==> src/rtl/bnn_weight_loader.sv <==
// Stages NUM_NEURONS host weight words, then on commit replays them as a gapless load_en burst.
// Latency: commit sampled at edge T -> load_en cycles T+1..T+NUM_NEURONS, done at T+NUM_NEURONS+1.
// Backpressure: wr_ready is high only while filling; a started burst always runs to completion.
// Optional feature macro: LOADER_PARITY_EN (even-parity check on each accepted host word).
module bnn_weight_loader #(
  parameter int NUM_NEURONS = 4,
  parameter int WEIGHT_W    = 6,
  localparam int CW = $clog2(NUM_NEURONS) + 1,
  localparam int IW = $clog2(NUM_NEURONS)
) (
  input  logic                clk,
  input  logic                rst_n,
  input  logic                wr_valid,
  output logic                wr_ready,
  input  logic [WEIGHT_W-1:0] wr_data,
  input  logic                wr_parity,
  input  logic                commit,
  input  logic                clear,
  output logic [CW-1:0]       fill_count,
  output logic                busy,
  output logic                done,
  output logic                err,
  output logic                load_en,
  output logic [WEIGHT_W-1:0] load_data
);

  typedef enum logic [1:0] {
    FILL  = 2'd0,
    ARMED = 2'd1,
    SEND  = 2'd2,
    DONE  = 2'd3
  } state_t;

  state_t              state, state_nxt;
  logic [CW-1:0]       fill_nxt;
  logic [IW-1:0]       idx, idx_nxt, idx_inc;
  logic                err_nxt;
  logic                load_en_nxt;
  logic [WEIGHT_W-1:0] load_data_nxt;
  logic                wbuf_we;
  logic                parity_bad;
  logic [WEIGHT_W-1:0] wbuf [NUM_NEURONS];

`ifdef LOADER_PARITY_EN
  // Even parity: data bits plus parity bit must hold an even number of ones.
  assign parity_bad = wr_parity ^ (^wr_data);
`else
  logic unused_parity;
  assign unused_parity = wr_parity;
  assign parity_bad    = 1'b0;
`endif

  assign wr_ready = (state == FILL);
  assign busy     = (state == SEND);
  assign done     = (state == DONE);
  assign idx_inc  = idx + 1'b1;

  // Next-state, counters, error flag and the next registered load strobe/data.
  always_comb begin
    state_nxt     = state;
    fill_nxt      = fill_count;
    idx_nxt       = idx;
    err_nxt       = err;
    load_en_nxt   = 1'b0;
    load_data_nxt = '0;
    wbuf_we       = 1'b0;
    case (state)
      FILL: begin
        if (clear) begin
          // Clear wins over a same-cycle write or commit; that word is dropped.
          fill_nxt = '0;
          err_nxt  = 1'b0;
        end else begin
          // Commit judged on the registered count, so it is early even if this write fills.
          if (commit) err_nxt = 1'b1;
          if (wr_valid) begin
            if (parity_bad) begin
              err_nxt = 1'b1;
            end else begin
              wbuf_we  = 1'b1;
              fill_nxt = fill_count + 1'b1;
              if (fill_count == CW'(NUM_NEURONS - 1)) state_nxt = ARMED;
            end
          end
        end
      end
      ARMED: begin
        if (clear) begin
          state_nxt = FILL;
          fill_nxt  = '0;
          err_nxt   = 1'b0;
        end else if (commit) begin
          state_nxt     = SEND;
          idx_nxt       = '0;
          load_en_nxt   = 1'b1;
          load_data_nxt = wbuf[0];
        end
      end
      SEND: begin
        // clear/commit ignored here: a burst is never truncated.
        if (idx == IW'(NUM_NEURONS - 1)) begin
          state_nxt = DONE;
        end else begin
          idx_nxt       = idx_inc;
          load_en_nxt   = 1'b1;
          load_data_nxt = wbuf[idx_inc];
        end
      end
      DONE: begin
        fill_nxt  = '0;
        state_nxt = FILL;
      end
      default: state_nxt = FILL;
    endcase
  end

  // State and control registers; reset forces every output to idle immediately.
  always_ff @(posedge clk or negedge rst_n) begin
    if (!rst_n) begin
      state      <= FILL;
      fill_count <= '0;
      idx        <= '0;
      err        <= 1'b0;
      load_en    <= 1'b0;
      load_data  <= '0;
    end else begin
      state      <= state_nxt;
      fill_count <= fill_nxt;
      idx        <= idx_nxt;
      err        <= err_nxt;
      load_en    <= load_en_nxt;
      load_data  <= load_data_nxt;
    end
  end

  // Staging buffer; contents are meaningless until refilled, so no reset.
  always_ff @(posedge clk) begin
    if (wbuf_we) wbuf[fill_count[IW-1:0]] <= wr_data;
  end

endmodule

==> config.mk <==
export PLATFORM = asap7
export DESIGN_NAME = bnn_weight_loader
export DESIGN_NICKNAME = d
export VERILOG_FILES = /design/src/rtl/bnn_weight_loader.sv
export SDC_FILE = /design/constraint.sdc
export NUM_CORES = 1
export LEC_CHECK = 0
export BUFFER_PORTS_ARGS = -buffer_cell BUFx2_ASAP7_75t_R
export CORE_ASPECT_RATIO = 1.2
export CORE_UTILIZATION = 45
export CORNER = BC
export DETAILED_ROUTE_END_ITERATION = 7
export PLACE_DENSITY = 0.66
export SLEW_MARGIN = 20
export SYNTH_ARGS = -nofsm -noshare
export SYNTH_HDL_FRONTEND = slang
export SYNTH_SLANG_ARGS = --single-unit
==> constraint.sdc <==
# times in ps, capacitances in fF
create_clock -name clk -period 190 [get_ports clk]
set_input_delay 38 -clock clk [delete_from_list [all_inputs] [get_ports clk]]
set_output_delay 38 -clock clk [all_outputs]
set_load 1 [all_outputs]
==> results of run 1 <==
-- repair_timing --
action	4_1_cts	5_1_grt
hold buffers	1	0
pin swaps	0	2
setup endpoints to repair	3	3
endpoints found under the hold margin	5	0
setup buffers	4	2
gates resized for setup	2	3
-- registers in the layout, indices dropped and copies added, names as in the netlist --
name,flops
wbuf,24
load_data,6
fill_count,3
idx,2
state,2
err,1
load_en,1
-- routing by layer --
layer  GRT usage [%]  vias to the layer above  wire, um
M7                 0                        -         0
M1                 -                      745         -
M5              3.08                        0        26
M2              15.3                     1010       184
M3              13.5                       96       243
M4              2.27                       26        39
M6                 0                        0         0
-- worst max path at each step --
| stage | start | to | slack [ps] | depth (start not counted) |
|---|---|---|---|---|
| 5_1_grt | state[1]$_DFFE_PN0P_ | wr_ready | -3 | 3 |
| 2_1_floorplan | fill_count[0]$_DFFE_PN0P_ | wbuf[2][0]$_DFFE_PP_ | 28 | 5 |
| 3_5_place_dp | state[1]$_DFFE_PN0P_ | wbuf[0][4]$_DFFE_PP_ | 22 | 5 |
| 6_report | state[1]$_DFFE_PN0P_ | wr_ready | 2 | 3 |
| 3_3_place_gp | clear | wbuf[3][0]$_DFFE_PP_ | 22 | 5 |
| 4_1_cts | state[1]$_DFFE_PN0P_ | wr_ready | -3 | 3 |
-- cell families after synthesis --
kind of cell           after synthesis  synth area share [%]
AO/OA/AOI/OAI                       56                  21.7
AND/OR/NAND/NOR                     55                  19.1
buffers and inverters               50                  10.9
flip-flops                          39                  48.2
other                                1                 0.166
-- worst register-to-register path, stage delays in order, from the launching register on --
cell and delay, ps:
DFFASRHQNx1 56, BUFx3 21, NAND2x1 8, OR5x1 38
BUFx3 22, NAND2x1 13, OA21x2 17
-- layout make-up --
| type | instances | share of cell area, % |
|---|---|---|
| clock buffers | 8 | 2.97 |
| tie cells | 15 | 2.06 |
| inverters | 40 | 5.81 |
| flip-flops and latches | 39 | 39.8 |
| multi-input cells | 111 | 34.1 |
| repair buffers | 39 | 9.79 |
| well taps | 60 | 5.49 |
-- layout by cell type (no fill, tap or decap), types with 3 or more instances in the layout --
cell type and n:
AND3x1 11, TIEHIx1 15, NAND2x1 24, BUFx3 14, OA21x2 21, AND2x2 3
BUFx2 31, AO32x1 7, DFFASRHQNx1 15, INVx1 35, INVx2 3, AND4x2 4
DFFHQNx1 24, AO21x1 22
-- report_power, final --
part	total, uW	switching, uW	internal [uW]
Combinational	689	308	381
Sequential	619	101	519
Clock	224	105	119
Total	1530	514	1020
-- through the flow --
stage / TNS (ps) / area [um^2] / hold WS [ps] / utilization, %
2_1_floorplan: 0 / 26.9 / 21.1 / -
3_3_place_gp: 0 / 30.1 / 44.0 / 53.8
3_5_place_dp: 0 / 30.1 / 44.0 / 53.8
4_1_cts: -2.62 / 31.6 / 10.6 / 56.4
5_1_grt: -3.40 / 31.9 / 8.65 / 56.9
6_report: 0 / 31.9 / 10.5 / 56.9
==> reports/results.ini, run 1 <==
[worst_setup_path]
r2r_start=state[1]$_DFFE_PN0P_
critPathMaxFanout=6
endpoint_kind=output port
reg2reg_slack_ps=8
critPathRequiredTime_ps=152
crit_family=flip-flops
worst_r2r_path_depth=6
path_cells=BUFx3 -> AND2x4 -> BUFx6f
critPathBufInv=2
crit_path_start_kind=register
slowest_stage=DFFASRHQNx1
critical_path_class=reg -> out
r2r_end=wbuf[0][4]$_DFFE_PP_
critical-path-max-stage-delay_ps=57
arrival_ps=150

[routing]
drt_pass1_iterations=2
drc_errors=0
drtIter0Drc=33
vias=1877
via_per_inst=6.02
antenna_left=0
totalWireLength_um=494
wire_per_inst_um=1.58

[floorplan]
initial_core_util_pct=47.0
io_pins=26
fp.dieW_um=8.98
rows=30
core_area_um2=56.0
chipHeight_um=10.4
dieArea_um2=93.2

[min_path]
min_path_type=in -> async

[sta]
fin_ws_ps=1.55
tightest_slew_ps=58.5
slew_violations=0
maxSlewHeadroom_pct=81.7
finalSetupViolations=0
finalHoldViolations=0
rsz0062_at_grt=true
clock.fmax_mhz=5310
period_minus_slack_ps=188
skew_ps=3.84
finalCritPeriodShare_pct=99.2

[clock_network]
cts_tree=built
clock_latency_ps=40
cts_buffer_depth=2
numCtsBuffers=5
clk_pin_slew_ps=28
cts_sinks=39
cts_max_level=2
cts_root_buffer=BUFx2

[logic_synthesis]
synthFlopType=DFFHQNx1
synthArstFlopShare_pct=38.5
yosysMostFrequentCell=INVx1
yosysWarnings=1
ys_ff_latch=39
seq_area_frac_synth_pct=48.2
yosysUniqueCellTypes=29
synth_area_um2=26.3
synthTopCellsByArea=DFFHQNx1, DFFASRHQNx1, OA21x2
avgSynthCellArea_um2=0.131
synthTopCellsByCount=INVx1, DFFHQNx1, NAND2x1
netlist_instances=201
yosysTopAreaCellShare_pct=26.6
yosys.area.top_type=DFFHQNx1

[flow_run]
drv_cap=0

[global_routing]
grtUsageTotal_pct=6.97
overflow=0
grt_max_degree=16
grt_pass1_vias=1754
grt_pass1_wl_um=798

[final_layout]
area_growth_pct=21.0
fillers=312
finalNetCount=263
multi_input_area_um2=10.9
antennaDiodeCount=0
drive_above_1_share_pct=33.7
stdcell_count=312
seqCellArea_um2=12.7

[run_status]
status=complete, no violations

[pwr]
powerDensity_nw_per_um2=48100
total_power_uw=1530
vdd_drop_max_uv=9160
p_leak_uw=0.0176

[placed_design]
dp_slack_ps=22.4
dp_cells=297
dpl.hpwl_um=341
routabilityCongestion=0.516
portBuffers=24

Note: power is estimated with default switching activity, not from simulation.
==> run 2: changes to the inputs <==
CORE_UTILIZATION = 57   (was 45)
PLACE_DENSITY = 0.8   (was 0.66)
==> run 2 against run 1 <==
  * Sequential cell count unchanged
  * Clock power is 32% lower
  * Design area fell by 2.7%
  * Register-to-register slack is essentially flat
  * Clock skew is 0.61 ps lower
  * Global-route usage grew 0.64 points
  * Critical endpoint is now done
  * Largest cell class unchanged
  * Largest power group unchanged
  * Highest routed layer unchanged
==> reports/results.ini, run 2 (synthesis gave the netlist of run 1 again) <==
[floorplan]
fp.dieW_um=8.20  ; -8.7%
core_area_um2=44.9  ; -20%
io_pins=26  ; unchanged
rows=27  ; -10%
initial_core_util_pct=58.7  ; +12 points
dieArea_um2=77.5  ; -17%
chipHeight_um=9.45  ; -9.0%

[worst_setup_path]
arrival_ps=149  ; -2 ps
worstSetupStartpoint=state[1]$_DFFE_PN0P_
critical_path_class=reg -> out
endpoint_kind=output port
crit_path_start_kind=register
r2r_start=state[1]$_DFFE_PN0P_
critPathMaxFanout=6  ; unchanged
reg2reg_slack_ps=7  ; about the same
critPathRequiredTime_ps=152  ; about the same

[routing]
dr_wl_m4_um=49  ; +26%
via_per_inst=6.29  ; +4.6%
wl_m2_um=160  ; -13%
dr_wl_m3_um=233  ; -4.1%
drtIter0Drc=3  ; -91%
vias=1907  ; +1.6%
antenna_left=0  ; unchanged
drt_pass1_iterations=2  ; unchanged
wire_per_inst_um=1.52  ; -4.1%
drc_errors=0  ; unchanged
totalWireLength_um=460  ; -6.9%

[flow_run]
drv_cap=0  ; unchanged

[final_layout]
fin_util_pct=69.1  ; +12 points
drive_above_1_share_pct=32.5  ; -1.2 points
finalNetCount=260  ; -1.1%
layout_commonest_cell=INVx1
stdcell_count=303  ; -2.9%
layout_common_cells=INVx1, BUFx2, NAND2x1, DFFHQNx1, AO21x1
area_growth_pct=17.8
largest_reg_flops=24  ; unchanged
antennaDiodeCount=0  ; unchanged

[global_routing]
grtUsageTotal_pct=7.62  ; +0.64 points
grt_pass1_wl_um=739  ; -7.4%
overflow=0  ; unchanged
grt_max_degree=16  ; unchanged
grt_pass1_vias=1760  ; +0.34%

[sta]
finalHoldViolations=0  ; unchanged
tns_ps=0  ; unchanged
clock.fmax_mhz=5350  ; +0.91%
skew_ps=3.23  ; -0.607 ps
slew_violations=0  ; unchanged
fin_ws_ps=3.24  ; +1.69 ps
tightest_slew_ps=56.6  ; -1.90 ps
rsz0062_at_grt=false
finalSetupViolations=0  ; unchanged
period_minus_slack_ps=187  ; -1.69 ps
finalCritPeriodShare_pct=98.3  ; -0.89 points
maxSlewHeadroom_pct=82.3  ; +0.59 points

[placed_design]
dp_cells=290  ; -2.4%
dp_slack_ps=20.3  ; -2.13 ps
routabilityCongestion=0.497  ; -3.7%
dpl.hpwl_um=326  ; -4.3%
portBuffers=24  ; unchanged

[pwr]
powerDensity_nw_per_um2=46200  ; -3.9%
total_power_uw=1430  ; -6.5%
p_leak_uw=0.0168  ; -4.5%
vdd_drop_max_uv=7540  ; -18%

[clock_network]
cts_sinks=39  ; unchanged
clock_latency_ps=39  ; about the same
cts_max_level=2  ; unchanged
clk_pin_slew_ps=28  ; about the same
cts_tree=built
cts_buffer_depth=2  ; unchanged
numCtsBuffers=5  ; unchanged
cts_root_buffer=BUFx2

[min_path]
min_path_type=in -> async

[run_status]
status=complete, no violations

run 2: cell types whose count changed in the layout (fill, tap and decap cells not counted), sizes merged:
cell | before | now
BUF | 47 | 43
INV | 40 | 41
run 2: repair_timing:
item                                    CTS  global route
gates resized for setup                   0             2
endpoints found under the setup margin    3             2
pin swaps                                 0             0
setup buffers                             2             2
endpoints found under the hold margin     0             2
hold buffers                              0             1
run 2: per-stage QoR:
step           cell area (um^2)  hold slack, ps
3_3_place_gp               29.9            42.7
6_report                   31.0            12.5
5_1_grt                    31.0            11.1
2_1_floorplan              26.9            21.1
4_1_cts                    30.7           0.551
3_5_place_dp               29.9            43.1
run 2: final cells by class:
type / count / area [um^2]
clock inverters: 1 / 0.0729
clock buffers: 7 / 0.510
flip-flops and latches: 39 / 12.7
multi-input cells: 111 / 10.8
inverters: 40 / 1.84
tie cells: 15 / 0.656
repair buffers: 36 / 2.87
fillers: 247 / 13.9
well taps: 54 / 1.57
run 2: path summary, 6_finish.rpt:
check | depth (start not counted) | to
min reg2reg | 2 | load_data[2]$_DFF_PN0_
max | 4 | done
max in group asynchronous | 2 | load_data[5]$_DFF_PN0_
min | 2 | load_data[2]$_DFF_PN0_
max reg2reg | 7 | wbuf[0][4]$_DFFE_PP_
min in group clk | 2 | wbuf[0][3]$_DFFE_PP_
run 2: power breakdown:
part           switching (uW)  internal [uW]  total (uW)  leakage (uW)
Clock                     101           51.8         153      0.000353
Combinational             304            360         664        0.0113
Sequential               96.7            518         615       0.00521
Total                     502            930        1430        0.0168
run 2: worst max-delay path: stages, from the launching register on:
cell         delay [ps]
DFFASRHQNx1          48
BUFx3                21
BUFx4f               16
NOR2x1               10
BUFx2                15
run 2: layer usage:
metal / global-route usage (%) / share of wire [%] / up-vias
M1: - / - / 739
M2: 15.4 / 35 / 1031
M3: 16.0 / 51 / 117
M4: 2.68 / 11 / 20
M5: 3.03 / 3.7 / 0
M6: 0 / 0 / 0
M7: 0 / 0 / -
==> run 3: changes to the inputs <==
REMOVE_ABC_BUFFERS = 1   (was default)
==> run 3 against run 2 <==
  * Design area increased by 2.0%
  * Via count down 3.8%
  * Clock-buffer cell count grew 1
  * Register-to-register slack better by 6 ps
  * Combinational power grew 0.9%
  * Sequential share of layout area is 0.81 points lower
  * Global-route usage grew 0.43 points
  * Hold slack worse by 2.2 ps
  * Worst setup slack gained 2.2 ps
  * Clock power is 66% higher
  * Critical path type unchanged
  * Largest cell class unchanged
  * Largest power group unchanged
==> reports/results.ini, run 3 (synthesis gave the netlist of run 1 again) <==
[floorplan]
fp.dieW_um=8.20  ; unchanged
dieArea_um2=77.5  ; unchanged
core_area_um2=44.9  ; unchanged
io_pins=26  ; unchanged
chipHeight_um=9.45  ; unchanged
rows=27  ; unchanged
initial_core_util_pct=58.7  ; unchanged

[pwr]
p_leak_uw=0.0176  ; +4.2%
vdd_drop_max_uv=10500  ; +40%
powerDensity_nw_per_um2=48600  ; +5.2%

[min_path]
min_path_type=in -> async

[worst_setup_path]
crit_family=flip-flops
crit_path_start_kind=register
worst_r2r_path_depth=5  ; -2
slowest_stage=DFFASRHQNx1
critical_path_class=reg -> out
path_cells=BUFx3 -> AND2x2 -> BUFx2
endpoint_kind=output port
arrival_ps=147  ; -2 ps
critPathBufInv=2  ; -1
reg2reg_slack_ps=13  ; +6 ps
critPathRequiredTime_ps=152  ; about the same
critical-path-max-stage-delay_ps=53  ; +5 ps
r2r_end=load_data[3]$_DFF_PN0_
critPathMaxFanout=5  ; -1
r2r_start=state[0]$_DFFE_PN0P_

[routing]
totalWireLength_um=463  ; +0.65%
drt_pass1_iterations=2  ; unchanged
drtIter0Drc=25  ; +22
antenna_left=0  ; unchanged
via_per_inst=6.01  ; -4.5%
vias=1834  ; -3.8%
dr_wl_m4_um=48  ; -2.0%
top_layer=M5
dr_wl_m3_um=229  ; -1.7%
drc_errors=0  ; unchanged
wl_m2_um=167  ; +4.4%
wire_per_inst_um=1.52  ; about the same

[clock_network]
cts_root_buffer=BUFx2
cts_max_level=2  ; unchanged
cts_buffer_depth=2  ; unchanged
clock_latency_ps=39  ; about the same
clk_pin_slew_ps=27  ; about the same
cts_tree=built
numCtsBuffers=5  ; unchanged
cts_sinks=39  ; unchanged

[global_routing]
overflow=0  ; unchanged
grt_pass1_vias=1728  ; -1.8%
grt_max_degree=16  ; unchanged
grtUsageTotal_pct=8.04  ; +0.43 points
grt_pass1_wl_um=777  ; +5.1%

[sta]
hold_slack_ps=10.3  ; -2.17 ps
maxSlewHeadroom_pct=82.4  ; +0.13 points
period_minus_slack_ps=185  ; -2.21 ps
tns_ps=0  ; unchanged
tightest_slew_ps=56.2  ; -0.413 ps
slew_violations=0  ; unchanged
finalCritPeriodShare_pct=97.1  ; -1.2 points
finalHoldViolations=0  ; unchanged
skew_ps=3.41  ; +0.176 ps
finalSetupViolations=0  ; unchanged
clock.fmax_mhz=5420  ; +1.2%
rsz0062_at_grt=false

[final_layout]
drive_above_1_share_pct=33.5  ; +0.94 points
stdcell_count=305  ; +0.66%
finalNetCount=262  ; +0.77%
layout_common_cells=INVx1, BUFx2, NAND2x1, DFFHQNx1, AO21x1
fin_util_pct=70.5  ; +1.4 points
largest_reg_flops=24  ; unchanged
area_growth_pct=20.2
antennaDiodeCount=0  ; unchanged
layout_commonest_cell=INVx1

[flow_run]
drv_cap=0  ; unchanged

[run_status]
status=complete, no violations

[placed_design]
routabilityCongestion=0.496  ; -0.20%
dp_cells=291  ; +0.34%
portBuffers=24  ; unchanged
dpl.hpwl_um=334  ; +2.4%

[run 3: changes by cell type in the layout (fill, tap and decap cells not counted)]
| cell | before | now |
|---|---|---|
| INVx3 | 3 | 2 |
| BUFx2 | 32 | 31 |
| BUFx12 | 0 | 1 |
| INVx2 | 2 | 3 |
| INVx1 | 36 | 35 |
| BUFx24 | 0 | 1 |
| BUFx3 | 9 | 13 |
| BUFx6f | 1 | 0 |
| BUFx4f | 1 | 0 |
[run 3: worst max path at each step]
stage / slack (ps) / depth (start not counted) / from / endpoint
floorplan: 8 / 4 / state[1]$_DFFE_PN0P_ / wbuf[2][0]$_DFFE_PP_
global placement: 21 / 5 / state[1]$_DFFE_PN0P_ / wbuf[2][2]$_DFFE_PP_
detailed placement: 20 / 5 / state[1]$_DFFE_PN0P_ / wbuf[2][3]$_DFFE_PP_
CTS: 3 / 3 / state[0]$_DFFE_PN0P_ / wr_ready
global route: 0.4 / 3 / state[0]$_DFFE_PN0P_ / wr_ready
finish: 5 / 3 / state[0]$_DFFE_PN0P_ / wr_ready
[run 3: metrics by stage]
stage	instance area, um^2	power (uW)	setup slack, ps
after floorplan	25.9	1120	7.70
after global placement	29.9	1260	20.6
after global routing	31.6	1590	0.442
final	31.6	1540	5.45
after CTS	31.4	1530	3.43
after detailed placement	29.9	1270	19.9
[run 3: repair_timing]
item | CTS | global route
gates cloned | 0 | 0
gates resized for setup | 1 | 1
hold buffers | 0 | 1
endpoints found under the hold margin | 0 | 6
pin swaps | 0 | 0
setup buffers | 3 | 2
endpoints found under the setup margin | 3 | 2
[run 3: final cells by class]
type | count | area, um^2
clock buffer | 8 | 1.11
fill | 246 | 13.2
inverter | 40 | 1.85
multi-input combinational | 111 | 10.8
sequential | 39 | 12.7
tap | 54 | 1.57
tie | 15 | 0.656
timing repair buffer | 38 | 2.96
[run 3: power by group]
group	internal, uW	switching, uW	total (uW)
clock network	148	106	254
logic	362	308	670
registers	519	95.0	614
[run 3: routing by layer]
layer / vias up / track usage [%]
M4: 18 / 2.94
M5: 0 / 2.80
M2: 964 / 17.9
M1: 743 / -
M3: 109 / 15.7
M7: - / 0
M6: 0 / 0
